**config.mk**
```make
export PLATFORM = ihp-sg13g2
export DESIGN_NAME = prog_counter_fsm
export DESIGN_NICKNAME = d
export VERILOG_FILES = /design/src/rtl/prog_counter_fsm.sv
export SDC_FILE = /design/constraint.sdc
export NUM_CORES = 1
export LEC_CHECK = 0
export ABC_AREA = 1
export BUFFER_PORTS_ARGS = -buffer_cell sg13g2_buf_2
export CAP_MARGIN = 5
export CORE_ASPECT_RATIO = 0.8
export CORE_MARGIN = 25
export CORE_UTILIZATION = 50
export CTS_CLUSTER_DIAMETER = 120
export DETAILED_ROUTE_END_ITERATION = 8
export PLACE_DENSITY = 0.73
export SYNTH_ARGS = -nofsm -noshare
export SYNTH_HDL_FRONTEND = slang
export SYNTH_SLANG_ARGS = --single-unit
```
**constraint.sdc**
```tcl
create_clock -name clk -period 2.7 [get_ports clk]
set_input_delay 0.27 -clock clk [delete_from_list [all_inputs] [get_ports clk]]
set_output_delay 0.27 -clock clk [all_outputs]
set_load 0.005 [all_outputs]
```
**src/rtl/prog_counter_fsm.sv**
```systemverilog
// prog_counter_fsm: run-controlled programmable up/down counter with terminal limit, wrap/saturate and sticky flags
// Ports: clk, reset (sync, active-high); start/stop run control; load/load_value parallel load;
//   mode (00 +1, 01 -1, 10 +step, 11 -step), step operand; limit_we/limit_in terminal limit write;
//   saturate (0 wrap, 1 clamp); one_shot (park in DONE after first event); clear_flags;
//   count, running, tc (registered event pulse), ovf_sticky, unf_sticky.
// Optional: define PROG_COUNTER_PRESCALE_EN to add parameter PRESC_W and input prescale,
//   giving one tick every prescale+1 RUN cycles.
module prog_counter_fsm #(
  parameter int WIDTH = 8,
  parameter logic [WIDTH-1:0] RESET_LIMIT = {WIDTH{1'b1}}
`ifdef PROG_COUNTER_PRESCALE_EN
  , parameter int PRESC_W = 8
`endif
) (
  input  logic             clk,
  input  logic             reset,
  input  logic             start,
  input  logic             stop,
  input  logic             load,
  input  logic [WIDTH-1:0] load_value,
  input  logic [1:0]       mode,
  input  logic [WIDTH-1:0] step,
  input  logic             limit_we,
  input  logic [WIDTH-1:0] limit_in,
  input  logic             saturate,
  input  logic             one_shot,
  input  logic             clear_flags,
`ifdef PROG_COUNTER_PRESCALE_EN
  input  logic [PRESC_W-1:0] prescale,
`endif
  output logic [WIDTH-1:0] count,
  output logic             running,
  output logic             tc,
  output logic             ovf_sticky,
  output logic             unf_sticky
);
  typedef enum logic [1:0] {IDLE, RUN, DONE} state_t;
  state_t state_q, state_d;
  logic [WIDTH-1:0] count_q, count_d, limit_q, operand, tick_val;
  logic [WIDTH:0] sum;
  logic running_q, tc_q, ovf_q, unf_q;
  logic tick, up_ev, dn_ev, ev, psc_zero;
`ifdef PROG_COUNTER_PRESCALE_EN
  logic [PRESC_W-1:0] psc_q;
  assign psc_zero = psc_q == '0;
`else
  assign psc_zero = 1'b1;
`endif
  always_comb begin
    operand  = mode[1] ? step : {{(WIDTH-1){1'b0}}, 1'b1};
    sum      = {1'b0, count_q} + {1'b0, operand};
    // a zero operand never moves the count, so it can never be an event
    up_ev    = (|operand) && (sum > {1'b0, limit_q});
    dn_ev    = operand > count_q;
    ev       = mode[0] ? dn_ev : up_ev;
    tick     = (state_q == RUN) && !load && !stop && psc_zero;
    tick_val = mode[0] ? (dn_ev ? (saturate ? '0 : limit_q) : count_q - operand)
                       : (up_ev ? (saturate ? limit_q : '0) : sum[WIDTH-1:0]);
    count_d  = load ? load_value : tick ? tick_val : count_q;
    // load blocks start but a simultaneous stop still returns RUN to IDLE
    state_d  = ((load && state_q == DONE) || (stop && state_q == RUN)) ? IDLE :
               (start && !load && state_q != RUN) ? RUN :
               (tick && ev && one_shot) ? DONE : state_q;
  end
  always_ff @(posedge clk) begin
    if (reset) begin
      state_q   <= IDLE;
      count_q   <= '0;
      limit_q   <= RESET_LIMIT;
      running_q <= 1'b0;
      tc_q      <= 1'b0;
      ovf_q     <= 1'b0;
      unf_q     <= 1'b0;
    end else begin
      state_q   <= state_d;
      count_q   <= count_d;
      limit_q   <= limit_we ? limit_in : limit_q;
      running_q <= state_d == RUN;
      tc_q      <= tick && ev;
      ovf_q     <= (tick && ev && !mode[0]) || (ovf_q && !clear_flags);
      unf_q     <= (tick && ev && mode[0]) || (unf_q && !clear_flags);
    end
  end
`ifdef PROG_COUNTER_PRESCALE_EN
  always_ff @(posedge clk) begin
    if (reset || load || stop || (start && state_q != RUN))
      psc_q <= prescale;
    else if (state_q == RUN)
      psc_q <= psc_zero ? prescale : psc_q - {{(PRESC_W-1){1'b0}}, 1'b1};
  end
`endif
  assign count      = count_q;
  assign running    = running_q;
  assign tc         = tc_q;
  assign ovf_sticky = ovf_q;
  assign unf_sticky = unf_q;
endmodule

```
**ihp-sg13g2_excerpts/config.mk**
```make
# From ihp-sg13g2/config.mk (excerpt)
# A value set with ?= is a default, which the design's own settings replace.
export DONT_USE_CELLS += \
sg13g2_lgcp_1 \
sg13g2_sighold \
sg13g2_slgcp_1 \
sg13g2_dfrbp_2
export MIN_ROUTING_LAYER    ?= Metal2
export MAX_ROUTING_LAYER    ?= Metal5
```
**ihp-sg13g2_excerpts/tech.lef**
```lef
# From ihp-sg13g2/lef/sg13g2_tech.lef (excerpt)
LAYER Metal1
  TYPE ROUTING ;
  DIRECTION HORIZONTAL ;
  PITCH 0.42 ;
  WIDTH 0.16 ;
END Metal1
LAYER Metal2
  TYPE ROUTING ;
  DIRECTION VERTICAL ;
  PITCH 0.48 ;
  WIDTH 0.20 ;
END Metal2
LAYER Metal3
  TYPE ROUTING ;
  DIRECTION HORIZONTAL ;
  PITCH 0.42 ;
  WIDTH 0.20 ;
END Metal3
LAYER Metal4
  TYPE ROUTING ;
  DIRECTION VERTICAL ;
  PITCH 0.48 ;
  WIDTH 0.20 ;
END Metal4
LAYER Metal5
  TYPE ROUTING ;
  DIRECTION HORIZONTAL ;
  PITCH 0.42 ;
  WIDTH 0.20 ;
END Metal5
# From ihp-sg13g2/lef/sg13g2_stdcell.lef (excerpt)
SITE CoreSite
  CLASS CORE ;
  SIZE 0.48 BY 3.78 ;
END CoreSite
```
**ihp-sg13g2_excerpts/setRC.tcl**
```tcl
# From ihp-sg13g2/setRC.tcl (excerpt)
# Resistance in kohm and capacitance in pF, per um of wire. Final timing uses extracted values instead.
set_layer_rc -layer Metal2 -resistance 2.53519E-03 -capacitance 1.69121E-04
set_layer_rc -layer Metal3 -resistance 1.54329E-03 -capacitance 1.82832E-04
set_layer_rc -layer Metal4 -resistance 6.31424E-04 -capacitance 1.66454E-04
set_layer_rc -layer Metal5 -resistance 6.84051E-04 -capacitance 8.57431E-05
set_wire_rc -signal -resistance 2.07259E-03 -capacitance 1.73072E-04
set_wire_rc -clock -resistance 2.48603E-03 -capacitance 1.44812E-04
```
**ihp-sg13g2_excerpts/cells.lib**
```liberty
/* Excerpt of the cell library that the flow read, with its values unchanged. Cells: for some kinds
   of gate, the type with the most instances after synthesis of the first run. It also covers part
   of the worst setup path after synthesis of the first run. Delay tables are given for some arcs of
   that path. Further tables are examples, with their first few index points only. Other cells,
   attributes and tables are omitted. */
/* ihp-sg13g2/lib/sg13g2_stdcell_typ_1p20V_25C.lib */
library (sg13g2_stdcell_typ_1p20V_25C) {
  delay_model : table_lookup;
  capacitive_load_unit (1,pf);
  leakage_power_unit : "1pW";
  time_unit : "1ns";
  voltage_unit : "1V";
  nom_temperature : 25;
  nom_voltage : 1.2;
  operating_conditions (sg13g2_stdcell_typ_1p20V_25C) {
    process : 1;
    temperature : 25;
    voltage : 1.2;
  }
  power_lut_template (POWER_7x7ds1) {
    variable_1 : input_transition_time;
    variable_2 : total_output_net_capacitance;
  }
  lu_table_template (TIMING_DELAY_7x7ds1) {
    variable_1 : input_net_transition;
    variable_2 : total_output_net_capacitance;
  }
  cell (sg13g2_a21oi_1) {
    area : 9.072;
    cell_leakage_power : 114.477;
    pin (Y) {
      direction : "output";
      function : "!((A1*A2)+B1)";
      max_capacitance : 0.3;
    }
    pin (A1) {
      direction : "input";
      capacitance : 0.00301392;
    }
    pin (A2) {
      direction : "input";
      capacitance : 0.00304949;
    }
    pin (B1) {
      direction : "input";
      capacitance : 0.00287829;
    }
  }
  cell (sg13g2_inv_1) {
    area : 5.4432;
    cell_leakage_power : 63.0032;
    pin (Y) {
      direction : "output";
      function : "!(A)";
      max_capacitance : 0.3;
      timing () {
        related_pin : "A";
        timing_sense : negative_unate;
        timing_type : combinational;
        cell_fall (TIMING_DELAY_7x7ds1) {
          index_1 ("0.0186, 0.0966, 0.174, 0.3294, 0.6408, 1.263, 2.5074");
          index_2 ("0.001, 0.0234, 0.039, 0.0648, 0.108, 0.18, 0.3");
          values ( \
            "0.0198838, 0.0721482, 0.106608, 0.163526, 0.258838, 0.417664, 0.68239", \
            "0.0396842, 0.11785, 0.155482, 0.21366, 0.309006, 0.467732, 0.732414", \
            "0.0504068, 0.151895, 0.196172, 0.259858, 0.357974, 0.517016, 0.781368", \
            "0.0639681, 0.20284, 0.259958, 0.33725, 0.447722, 0.613551, 0.87889", \
            "0.0825663, 0.278092, 0.355484, 0.457674, 0.59548, 0.788178, 1.07181", \
            "0.10692, 0.382434, 0.493138, 0.633677, 0.820791, 1.06594, 1.40599", \
            "0.138582, 0.518518, 0.678865, 0.883179, 1.1421, 1.4823, 1.92415" \
          );
        }
      }
    }
    pin (A) {
      direction : "input";
      capacitance : 0.00286745;
    }
  }
  cell (sg13g2_nand2_1) {
    area : 7.2576;
    cell_leakage_power : 81.2456;
    pin (Y) {
      direction : "output";
      function : "!(A*B)";
      max_capacitance : 0.3;
      internal_power () {
        related_pin : "B";
        rise_power (POWER_7x7ds1) {
          index_1 ("0.0186, 0.0966, 0.174");
          index_2 ("0.001, 0.0234");
          values ( \
            "0.00191815, 0.00206323", \
            "0.00176814, 0.00192937", \
            "0.00188254, 0.00186873" \
          );
        }
      }
    }
    pin (A) {
      direction : "input";
      capacitance : 0.00288593;
    }
    pin (B) {
      direction : "input";
      capacitance : 0.00297812;
    }
  }
  cell (sg13g2_nand3_1) {
    area : 9.072;
    pin (Y) {
      direction : "output";
      function : "!(A*B*C)";
      max_capacitance : 0.3;
      timing () {
        related_pin : "A";
        timing_sense : negative_unate;
        timing_type : combinational;
        cell_rise (TIMING_DELAY_7x7ds1) {
          index_1 ("0.0186, 0.0966, 0.174, 0.3294, 0.6408, 1.263, 2.5074");
          index_2 ("0.001, 0.0234, 0.039, 0.0648, 0.108, 0.18, 0.3");
          values ( \
            "0.0256186, 0.0893872, 0.132626, 0.204086, 0.323584, 0.523091, 0.854981", \
            "0.0492942, 0.132368, 0.176997, 0.248766, 0.368561, 0.568178, 0.900278", \
            "0.0610425, 0.166523, 0.216295, 0.290763, 0.410918, 0.610094, 0.942383", \
            "0.0764684, 0.219743, 0.282208, 0.3685, 0.496372, 0.6983, 1.03041", \
            "0.093772, 0.296743, 0.380926, 0.493789, 0.64748, 0.868578, 1.20932", \
            "0.109851, 0.394886, 0.516224, 0.669968, 0.874703, 1.14801, 1.53438", \
            "0.116703, 0.512206, 0.685813, 0.909425, 1.19502, 1.56868, 2.06045" \
          );
        }
      }
    }
    pin (A) {
      direction : "input";
      capacitance : 0.00287977;
    }
    pin (B) {
      direction : "input";
      capacitance : 0.00300949;
    }
    pin (C) {
      direction : "input";
      capacitance : 0.00297917;
    }
  }
  cell (sg13g2_nor2_1) {
    area : 7.2576;
    cell_leakage_power : 82.9235;
    pin (Y) {
      direction : "output";
      function : "!(A+B)";
      max_capacitance : 0.3;
    }
    pin (A) {
      direction : "input";
      capacitance : 0.00304068;
    }
    pin (B) {
      direction : "input";
      capacitance : 0.00291906;
    }
  }
  cell (sg13g2_o21ai_1) {
    area : 9.072;
    pin (Y) {
      direction : "output";
      function : "!((A1+A2)*B1)";
      max_capacitance : 0.3;
      timing () {
        related_pin : "A2";
        timing_sense : negative_unate;
        timing_type : combinational;
        cell_rise (TIMING_DELAY_7x7ds1) {
          index_1 ("0.0186, 0.0966, 0.174, 0.3294, 0.6408, 1.263, 2.5074");
          index_2 ("0.001, 0.0234, 0.039, 0.0648, 0.108, 0.18, 0.3");
          values ( \
            "0.0584838, 0.216364, 0.323736, 0.501108, 0.797254, 1.29094, 2.11355", \
            "0.0878974, 0.251992, 0.359716, 0.537206, 0.834034, 1.32767, 2.1505", \
            "0.108542, 0.286795, 0.394957, 0.572486, 0.869307, 1.3633, 2.186", \
            "0.138326, 0.351492, 0.466028, 0.646014, 0.942668, 1.43697, 2.25916", \
            "0.182284, 0.454787, 0.590403, 0.787454, 1.09313, 1.58775, 2.4096", \
            "0.246029, 0.602823, 0.773941, 1.01491, 1.36082, 1.8818, 2.7062", \
            "0.341258, 0.812032, 1.03885, 1.34698, 1.78162, 2.39048, 3.28783" \
          );
        }
      }
    }
    pin (A1) {
      direction : "input";
      capacitance : 0.00337155;
    }
    pin (A2) {
      direction : "input";
      capacitance : 0.0033406;
    }
    pin (B1) {
      direction : "input";
      capacitance : 0.00320963;
    }
  }
}
```
# The excerpt's cells in the synthesized netlist of the first run
# lib_cell n area_um2
set synth_cells_by_type {}
lappend synth_cells_by_type {nand2_1 72 522.5}
lappend synth_cells_by_type {inv_1 32 174.2}
lappend synth_cells_by_type {nand3_1 30 272.2}
lappend synth_cells_by_type {a21oi_1 24 217.7}
lappend synth_cells_by_type {nor2_1 24 174.2}
lappend synth_cells_by_type {o21ai_1 19 172.4}
lappend synth_cells_by_type {{types not in the excerpt (21)} 118 2121.0}
lappend synth_cells_by_type {{all cells} 319 3654.1}

# Worst setup path after synthesis of the first run, arc by arc
# No wires, ideal clock.
dict set report synth_path_start {
  path_type {in2reg}
  input_arrival_ns 0.2700
}
# lib_cell pins edge_in_out input_transition_ns fanout output_load_pF cell_delay_ns
set synth_path_arcs {}
lappend synth_path_arcs {inv_1 A->Y rise->fall 0.0000 2 0.0114 0.0365}
lappend synth_path_arcs {nand2_2 A->Y fall->rise 0.0369 3 0.0138 0.0449}
lappend synth_path_arcs {nand2_2 A->Y rise->fall 0.0410 3 0.0088 0.0519}
lappend synth_path_arcs {o21ai_1 A2->Y fall->rise 0.0481 1 0.0057 0.1031}
lappend synth_path_arcs {nand2_2 A->Y rise->fall 0.0958 3 0.0113 0.0756}
lappend synth_path_arcs {nand2_2 A->Y fall->rise 0.0582 2 0.0108 0.0466}
lappend synth_path_arcs {nand2_2 A->Y rise->fall 0.0458 1 0.0055 0.0456}
lappend synth_path_arcs {nand2_2 A->Y fall->rise 0.0454 2 0.0108 0.0427}
lappend synth_path_arcs {nand2_2 A->Y rise->fall 0.0464 1 0.0055 0.0458}
lappend synth_path_arcs {nand2_2 A->Y fall->rise 0.0438 2 0.0108 0.0423}
lappend synth_path_arcs {nand2_2 A->Y rise->fall 0.0464 2 0.0083 0.0525}
lappend synth_path_arcs {nand3_1 A->Y fall->rise 0.0516 1 0.0060 0.0515}
lappend synth_path_arcs {nand2_2 B->Y rise->fall 0.0591 3 0.0079 0.0619}
lappend synth_path_arcs {nor2b_1 A->Y fall->rise 0.0412 1 0.0058 0.0709}
lappend synth_path_arcs {nor2_2 A->Y rise->fall 0.0698 1 0.0055 0.0477}
lappend synth_path_arcs {nand2_2 B->Y fall->rise 0.0296 1 0.0057 0.0350}
lappend synth_path_arcs {nand2_2 A->Y rise->fall 0.0270 1 0.0055 0.0401}
lappend synth_path_arcs {nand2_2 A->Y fall->rise 0.0310 8 0.0261 0.0617}
lappend synth_path_arcs {nand2_2 A->Y rise->fall 0.0727 9 0.0283 0.1109}
lappend synth_path_arcs {nand2_2 A->Y fall->rise 0.1002 3 0.0088 0.0549}
lappend synth_path_arcs {nand3_1 A->Y rise->fall 0.0435 2 0.0057 0.0814}
lappend synth_path_arcs {nand2_1 A->Y fall->rise 0.0748 1 0.0029 0.0447}
lappend synth_path_arcs {nand2_1 A->Y rise->fall 0.0340 2 0.0055 0.0542}
lappend synth_path_arcs {nor2b_2 B_N->Y fall->fall 0.0459 1 0.0014 0.0835}
dict set report synth_capture {
  t_arrival_ns 1.6561
  required_ns 2.5819
  slack_ns 0.9258
}

==> results of run 1 <==
-- cell families (layout without fill, tap and decap cells) --
kind of cell	Yosys count	after routing
AOI/OAI and AO/OA	50	50
xor gates and xnor gates	8	8
buffers and inverters	42	99
other	1	22
and+or+nand+nor	196	196
DFF	22	22
-- cell type report --
cell class | instances | area [sq um]
multi-input cells | 254 | 2288
flip-flops and latches | 22 | 1078
fillers | 410 | 2524
inverters | 32 | 174.2
clock buffers | 5 | 72.58
clock inverters | 2 | 10.89
tie cells | 22 | 159.7
repair buffers | 60 | 518.9
-- routing by layer --
metal	GRT usage, %	share of wire (%)
Metal2	15.64	53
Metal3	10.51	45
Metal4	0	1.8
Metal5	0	0.095
-- flip-flops by register name (all words and copies together) (netlist names) --
name and count:
count 8, unf_sticky 1, tc 1, state_q 2
running 1, ovf_sticky 1, limit_q 8
-- through the flow --
step	cells	area [sq um]	setup slack [ns]	utilization (%)	hold WS [ns]
floorplan	340	3807	0.9258	-	0.2890
global placement	390	4218	0.3825	61.80	0.2995
detailed placement	390	4218	0.3175	61.80	0.3037
CTS	397	4302	0.5162	63.03	0.2608
global route	397	4302	0.2685	63.03	0.2539
finish	397	4302	0.4972	63.03	0.2647
-- critical path, stage by stage --
cell and delay, ns:
buf_2 0.08, buf_1 0.17, a21o_1 0.18, nand2_2 0.08, nand2_2 0.06, nand2_2 0.07, nand2_2 0.04, nand2_2 0.07
nand2_2 0.04, nand2_2 0.06, nand2_2 0.05, nand2_2 0.05, nand2_2 0.05, nand3_1 0.13, nand2b_1 0.12, nand2_2 0.05
nand2_2 0.11, nand2_2 0.08, buf_1 0.17, nand2_2 0.08, nand3_1 0.07, nand2_1 0.06, nand2_1 0.05, nor2b_2 0.10
-- synthesized netlist by cell type (2+ instances only) --
cell | n | area (sq um)
nand2_1 | 72 | 522.5
inv_1 | 32 | 174.2
nand3_1 | 30 | 272.2
nand2_2 | 26 | 283.0
a21oi_1 | 24 | 217.7
nor2_1 | 24 | 174.2
dfrbpq_1 | 22 | 1078
o21ai_1 | 19 | 172.4
nand2b_1 | 14 | 127.0
nor3_1 | 9 | 81.65
xnor2_1 | 8 | 116.1
buf_1 | 7 | 50.80
nor2b_1 | 7 | 63.50
nand4_1 | 4 | 43.55
a21oi_2 | 3 | 43.55
a21o_1 | 2 | 25.40
a22oi_1 | 2 | 21.70
buf_8 | 2 | 47.17
nand2b_2 | 2 | 29.03
nor2_2 | 2 | 21.77
nor4_1 | 2 | 21.77
-- power groups by stage --
| stage | clock network, uW | registers, uW | logic, uW |
|---|---|---|---|
| finish | 156 | 471 | 254 |
| global route | 170 | 474 | 286 |
| CTS | 157 | 471 | 253 |
| detailed placement | 0 | 477 | 252 |
| global placement | 0 | 476 | 248 |
| floorplan | 0 | 473 | 186 |
-- how the worst min path moves through the flow --
stage                startpoint    endpoint  cells past startpoint
finish              limit_in[5]  limit_q[5]                      3
global route        limit_in[4]  limit_q[4]                      3
CTS                 limit_in[5]  limit_q[5]                      3
detailed placement   unf_sticky  unf_sticky                      2
global placement     unf_sticky  unf_sticky                      2
floorplan            unf_sticky  unf_sticky                      2
==> run metrics, run 1 <==
outcome finished clean; Mapped Cells around 320; site row count 19; Critical Path RT roughly 2.8 ns; via count 2123; register bit total from synthesis 22; total core area 6826 sq um; Antenna Cells 0; reg2reg setup slack 0.52 ns; crit end category flip-flop; CP Max Fanout 8; Seq/Total Area, Yosys around 29%; P_sw between 200 and 300 uW; complex-gate fraction of the synthesized area around an eighth; CTS Buf Count 5; vias in the first global route 2235; XOR/XNOR Fraction of Synth Area under 10%; Tot Pwr slightly below 900 uW; DRC errors left 0; first-pass GRT wire length around 13 mm; HPWL Detailed slightly above 7 mm; starting density of the core roughly 54%; drt total wl between 8 and 9 mm; WL Metal3 3.812 mm; library cells used by synthesis 27; die footprint 18410 sq um; hold crit path type in -> reg; commonest non-fill, non-tap cells in the layout nand2_1 (72), buf_2 (46), inv_1 (34), nand3_1 (30), nand2_2 (26); drt initial violations between 100 and 150; Worst Setup SP mode[1]; GRT Overall Usage 6.382%; WL/cell between 20 and 25 um; vias per cell 5.348; 1st-pass router iterations 6; R2R depth 24; Post-CTS Setup Bufs 0; Clk pwr share between 15 and 20%; largest net degree at the start of global routing 9; CTS tree built; area fraction in and, or, nand and nor cells after synthesis a little under half; RSZ-0062 raised after global routing no; sw frac 28.62%; Hold Buf Count CTS 0; TAP cells 0; Clock transition at path regs roughly 0.05 ns; initial antenna violation count 0; I/O Buffers 46; worst skew pair latency approximately 0.20 ns; proportion of synthesized area in mux cells 0%; Flop pwr share 53.5%; LEAKAGE approximately 0.17 uW; final setup vio count 0; Setup crit end running; H-Tree Depth 2; Worst slew margin approximately 80%; Routed Antenna Nets 0; GR Overflow Total 0; share of post-route cells with drive strength above 1 between 20% and 30%; synthesis-to-finish area growth 17.73%; Layout Skew 0.009809 ns; CP Data Arrival Time 2.28 ns; max-fanout violation count 0; post_cts resized 0; max_cap viols 0; Post-Synthesis Mean Instance Area between 10 and 15 sq um; final slew viol count 0; clock tree buffer depth 2; Final Hold Violating Endpoints 0; Tmin final around 2.2 ns; die height 126.5 um; reg-to-reg endpoint running; CTS Sinks 22; WL Metal2 around 4.4 mm; Die W 145.6 um; maximum VDD drop 0.001868 V; crit path kind in -> reg; GP Congestion 0.4945; Final Cycle Share 81.58%; Metal4 WL post-DR roughly 150 um; PD cells approximately 200 nW/um^2; setup TNS 0 ns; combinational fraction of design power between 20 and 30%; fmax 454.0 MHz; Int Pwr between 600 and 700 uW; CTS root buffer buf_4; Yosys warnings 1; I/O pin cnt between 40 and 50; CP Launch Type input port; R2R Path Start count[1]; Worst-Margin Slew about 0.46 ns; largest family of logic cells by synthesized area simple AND/OR/NAND/NOR gates; Cell Area, Synth 3654 sq um; most common cell after layout, fill and taps aside nand2_1; final net count ~430; Top FF cell, synth dfrbpq_1
No activity file was read; power rests on OpenSTA's default activity.
==> run 2: changes to the inputs <==
--- a/config.mk
+++ b/config.mk
@@ -5,7 +5,7 @@
 export SDC_FILE = /design/constraint.sdc
 export NUM_CORES = 1
 export LEC_CHECK = 0
-export ABC_AREA = 1
+export ABC_AREA = 0
 export BUFFER_PORTS_ARGS = -buffer_cell sg13g2_buf_2
 export CAP_MARGIN = 5
 export CORE_ASPECT_RATIO = 0.8
@@ -13,7 +13,7 @@
 export CORE_UTILIZATION = 50
 export CTS_CLUSTER_DIAMETER = 120
 export DETAILED_ROUTE_END_ITERATION = 8
-export PLACE_DENSITY = 0.73
+export PLACE_DENSITY = 0.71
 export SYNTH_ARGS = -nofsm -noshare
 export SYNTH_HDL_FRONTEND = slang
 export SYNTH_SLANG_ARGS = --single-unit
==> constraint.sdc (replaced) <==
create_clock -name clk -period 2.3 [get_ports clk]
set_input_delay 0.23 -clock clk [delete_from_list [all_inputs] [get_ports clk]]
set_output_delay 0.23 -clock clk [all_outputs]
set_load 0.005 [all_outputs]
==> run metrics, run 2 <==
CTS tree built; filler cell count 551; cells along the critical path buf_1 -> or2_1 -> o21ai_1 -> o21ai_1 -> a221oi_1 -> and3_1 -> buf_1 -> a22oi_1 -> o21ai_1 -> buf_2 -> mux2_1 -> a221oi_1 -> nor2b_1 -> nor3_1; Die W 160.1 um; final net count roughly 530; clock tree buffer depth 2; hold crit path type in -> reg; CTS root buffer buf_4; crit end category flip-flop; max_cap viols 0; top-count cell post-synth o21ai_1; 1st-pass router iterations 4; Worst slew margin 81.47%; Routed Antenna Nets 0; critical path's most frequent cell o21ai_1; library cells used by synthesis 34; Layout Skew ~0.0074 ns; maximum VDD drop 0.003353 V; GRT Overall Usage 7.146%; hold path depth 3; Hold Buf Count CTS 0; Cell Area, Synth between 4000 and 5000 sq um; Yosys warnings 1; CP Max Fanout 7; share of post-route cells with drive strength above 1 around 14%; WL/cell 23.76 um; max-fanout violation count 0; most instantiated cells after synthesis o21ai_1 (44), nor2_1 (37), a21oi_1 (29); Post-Synthesis Mean Instance Area roughly 12 sq um; CTS Sinks 22; outcome finished clean; CP Launch Type flip-flop; DRC errors left 0; CP Data Arrival Time about 2.3 ns; final setup vio count 0; I/O pin cnt 47; initial antenna violation count 0; Worst-Margin Slew 0.4646 ns; PnR worst setup slack 0.07827 ns; Antenna Cells 0; pre-CTS setup slack -0.02624 ns; R2R Path Start count[1]; Clock transition at path regs ~0.050 ns; H-Tree Depth 2; vias in the first global route between 2000 and 3000; CTS Buf Count 5; Top FF cell, synth dfrbpq_1; worst skew pair latency roughly 0.2 ns; I/O Buffers between 40 and 50; reg-to-reg endpoint count[0]; largest net degree at the start of global routing 9; GP Congestion 0.4927; synthesis-to-finish area growth 13.92%; starting density of the core a little over half; first-pass GRT wire length around 19 mm; LEAKAGE roughly 0.24 uW; final slew viol count 0; site row count 22; Post-Layout Cell Count 499; Inst Count DP 480; slowest stage delay, CP approximately 0.21 ns; most common cell after layout, fill and taps aside buf_2; drt initial violations 360; Seq/Total Area, Yosys between 20% and 30%; die footprint 22100 sq um; fmax about 450 MHz; crit path kind reg -> reg; Synth area leaders dfrbpq_1 (22%), o21ai_1 (8.2%), a221oi_1 (6.6%), nor2_1 (5.5%), a21oi_1 (5.4%); hold path startpoint load_value[2]; TAP cells 0; R2R depth 14; Final Cycle Share between 90% and 100%; Final Hold Violating Endpoints 0; die height between 100 and 150 um; vias per cell around 6.2; largest area contributor in the netlist dfrbpq_1; slowest CP cell dfrbpq_2; PD cells a little under 200 nW/um^2; reg2reg setup slack 0.08 ns; Tmin final 2.222 ns; total core area 9101 sq um; top-area cell type share of the netlist area 22.23%; Mapped Cells roughly 400; via count slightly above 3000; Worst Path Buf+Inv 3; hold endpoint count[2]; GR Overflow Total 0; commonest non-fill, non-tap cells in the layout buf_2 (57), buf_1 (48), o21ai_1 (44), nor2_1 (37), a21oi_1 (29); HPWL Detailed 9.656 mm; Critical Path RT 2.39 ns; register bit total from synthesis 22; drt total wl approximately 12 mm; Top delay family on crit path compound AO/OA/AOI/OAI gates
[run 2: changes by cell type after synthesis, moves of 10 or more]
cell / delta
a221oi_1: +22
nand2_2: -26
or2_1: +11
o21ai_1: +25
nor2_1: +13
nor4_1: +10
nand2_1: -47
and2_1: +18
a22oi_1: +10
nand3_1: -18
a21o_1: +10
[run 2: logic make-up after synthesis]
group | Yosys count | synth area share, %
mux | 4 | 1.497
simple gates | 177 | 32.90
xor+xnor | 14 | 4.192
compound gates | 120 | 26.38
buf+inv | 61 | 12.65
flops | 22 | 22.23
other cells | 1 | 0.1497
[run 2: how the worst max path moves through the flow]
stage	cells past startpoint	start	endpoint	slack [ns]
after global placement	14	mode[1]	count[0]	0.07
after CTS	12	count[1]	state_q[1]	0.07
after floorplan	15	mode[1]	state_q[1]	0.32
after detailed placement	13	step[2]	state_q[1]	-0.03
final	14	count[1]	count[0]	0.08
after global routing	14	count[0]	count[0]	-0.07
[run 2: per-layer routing]
layer	GRT usage, %	routed length, um
Metal4	0.1007	618
Metal5	0	6
Metal2	17.27	5764
Metal3	11.81	5466
[run 2: area by class of cell]
cell class / count / area (sq um) / area share, %
tie: 22 / 159.7 / 2.891
clock inverter: 2 / 10.89 / 0.1971
timing repair buffer: 107 / 903.6 / 16.36
sequential: 22 / 1081 / 19.58
multi-input combinational: 315 / 3152 / 57.06
inverter: 26 / 143.3 / 2.595
clock buffer: 5 / 72.58 / 1.314
[run 2: what timing repair did]
action | in CTS | in global routing
resized for setup | 0 | 6
setup buffers | 0 | 12
endpoints found under the hold margin | 0 | 0
setup endpoints to repair | 0 | 12
[run 2: through the flow]
step	hold slack [ns]	util [%]	cell area, sq um	power [uW]	setup TNS, ns
global route	0.2064	60.69	5523	1153	-0.3123
floorplan	0.2896	-	5000	811.6	0
detailed placement	0.3001	58.59	5333	897.7	-0.02748
CTS	0.2068	59.51	5416	1071	0
global placement	0.2951	58.59	5333	892.6	0
finish	0.2092	60.69	5523	1094	0
[run 2: report_power, final]
group / total, uW / internal [uW] / switching, uW
Combinational: 365 / 154 / 211
Sequential: 550 / 531 / 18.1
Clock: 179 / 83.0 / 96.3
[run 2: worst register-to-register path: stages (launching register included)]
cell	delay (ns)
dfrbpq_2	0.21
buf_1	0.14
or2_1	0.16
o21ai_1	0.16
o21ai_1	0.18
a221oi_1	0.19
and3_1	0.16
buf_1	0.11
a22oi_1	0.08
o21ai_1	0.06
buf_2	0.12
mux2_1	0.16
a221oi_1	0.19
nor2b_1	0.14
nor3_1	0.05
==> run 3: changes to the inputs <==
==> config.mk (replaced) <==
export PLATFORM = ihp-sg13g2
export DESIGN_NAME = prog_counter_fsm
export DESIGN_NICKNAME = d
export VERILOG_FILES = /design/src/rtl/prog_counter_fsm.sv
export SDC_FILE = /design/constraint.sdc
export NUM_CORES = 1
export LEC_CHECK = 0
export ABC_AREA = 0
export BUFFER_PORTS_ARGS = -buffer_cell sg13g2_buf_4
export CAP_MARGIN = 5
export CORE_MARGIN = 25
export CORE_UTILIZATION = 35
export CTS_CLUSTER_DIAMETER = 120
export DETAILED_ROUTE_END_ITERATION = 8
export SYNTH_ARGS = -nofsm -noshare
export SYNTH_HDL_FRONTEND = slang
export SYNTH_SLANG_ARGS = --single-unit
==> run metrics, run 3 (synthesis gave the netlist of run 2 again) <==
CTS tree built; Final Cycle Share between 90% and 100%; CP Data Arrival Time between 2 and 2.5 ns; vias per cell 6.313; reg2reg setup slack approximately 0.14 ns; synthesis-to-finish area growth 20.43%; maximum VDD drop 0.003846 V; clock tree buffer depth 2; outcome finished clean; CTS Buf Count 5; GP Congestion slightly above 0.5; drt initial violations between 200 and 300; global routing usage on Metal3 under 10%; TAP cells 0; vias in the first global route 3226; WL/cell about 24 um; most common cell after layout, fill and taps aside buf_1; initial antenna violation count 0; final slew viol count 0; routing usage on Metal4 less than 1%; PnR worst setup slack roughly 0.14 ns; Placed Area between 5000 and 6000 sq um; Final Hold Violating Endpoints 0; starting density of the core 36.50%; largest net degree at the start of global routing 9; commonest non-fill, non-tap cells in the layout buf_1 (59), buf_4 (52), o21ai_1 (44), nor2_1 (36), a21oi_1 (29); max-fanout violation count 0; crit path kind reg -> reg; site row count 30; WL Metal3 5.433 mm; crit end category flip-flop; Antenna Cells 0; HPWL Detailed about 10 mm; Metal4 WL post-DR approximately 670 um; via count between 3000 and 4000; Critical Path RT roughly 2.4 ns; total core area approximately 13000 sq um; I/O pin cnt 47; CP Launch Type flip-flop; slowest stage delay, CP 0.24 ns; pre-CTS setup slack -0.06954 ns; DRC errors left 0; first-pass GRT wire length between 15 and 20 mm; H-Tree Depth 2; Die W 167.7 um; hold crit path type in -> reg; share of post-route cells with drive strength above 1 13.78%; area of the multi-input gates between 3000 and 4000 sq um; 1st-pass router iterations 5; busiest layer in global routing Metal2; final setup vio count 0; final instance area around 5800 sq um; GRT Overall Usage around 5.9%; final net count 543; Worst-Margin Slew 0.5441 ns; drt total wl ~12 mm; LEAKAGE around 0.49 uW; Worst slew margin 78.30%; PD cells approximately 190 nW/um^2; max_cap viols 0; Tmin final between 2 and 2.5 ns; Clock transition at path regs 0.05 ns; fmax between 400 and 500 MHz; I/O Buffers 46; CTS Sinks 22; CP Max Fanout 8; Routed Antenna Nets 0; GR Overflow Total 0; flip-flop and latch area 1081 sq um; GR Layer Usage Metal2 14.93%; WL Metal2 6.296 mm; die height between 150 and 200 um; die footprint about 28000 sq um; cells along the critical path a21o_1 -> a22oi_1 -> a22oi_1 -> buf_2 -> buf_4 -> a221oi_1 -> nor2_1 -> nor2_1 -> o21ai_1 -> o21ai_1 -> a21oi_2 -> or4_1 -> a221oi_1; filler cell count slightly below 900; CTS root buffer buf_4; worst skew pair latency 0.19 ns; Layout Skew 0.005707 ns; slowest CP cell a221oi_1
run 3: cell count changes in the layout (fill, tap and decap cells not counted):
cell / before / now
nor2_2: 0 / 1
nor2_1: 37 / 36
buf_2: 57 / 9
buf_1: 48 / 59
buf_4: 6 / 52
run 3: final timing paths:
check	startpoint	to	depth (start not counted)
setup / recovery	count[0]	state_q[1]	13
hold / removal	reset	state_q[1]	2
setup reg to reg	count[0]	state_q[1]	13
hold reg to reg	ovf_sticky	ovf_sticky	2
run 3: cell type report:
cell class / instances / area share (%)
Clock inverter: 2 / 0.1865
Multi-Input combinational cell: 315 / 54.04
Clock buffer: 5 / 1.243
Inverter: 26 / 2.455
Tie cell: 22 / 2.735
Sequential cell: 22 / 18.52
Timing Repair Buffer: 116 / 20.82
run 3: per-stage QoR:
stage	setup TNS [ns]	hold WS [ns]	utilization [%]	power [uW]	std cells
floorplan	0	0.2896	-	811.6	420
global placement	-0.08490	0.2967	42.65	922.2	491
detailed placement	-0.3048	0.3018	42.65	927.2	491
CTS	0	0.1721	43.28	1103	498
global route	-0.09252	0.1692	43.96	1179	508
finish	0	0.1786	43.96	1110	508
run 3: critical path, delay by kind of cell, from the launching register on:
kind / cells / cell delay, ns
AOI/OAI and AO/OA: 8 / 1.17
and+or+nand+nor: 3 / 0.40
buffers and inverters: 2 / 0.23
DFF: 1 / 0.22
run 3: repair_timing:
| action | CTS | global route |
|---|---|---|
| gates resized for setup | 0 | 6 |
| setup buffers | 0 | 10 |
| setup endpoints to repair | 0 | 13 |
| endpoints found under the hold margin | 0 | 0 |
| hold buffers | 0 | 0 |
run 3: power breakdown:
part	switching [uW]	total, uW	internal, uW
Clock	91.8	175	82.9
Sequential	18.1	550	532
Combinational	213	385	172
Total	323	1110	786
run 3: routing by layer:
| metal | share of wire [%] | vias to the layer above |
|---|---|---|
| Metal4 | 5.4 | 3 |
| Metal3 | 44 | 142 |
| Metal5 | 0.032 | - |
| Metal2 | 51 | 1436 |
| Metal1 | - | 1626 |
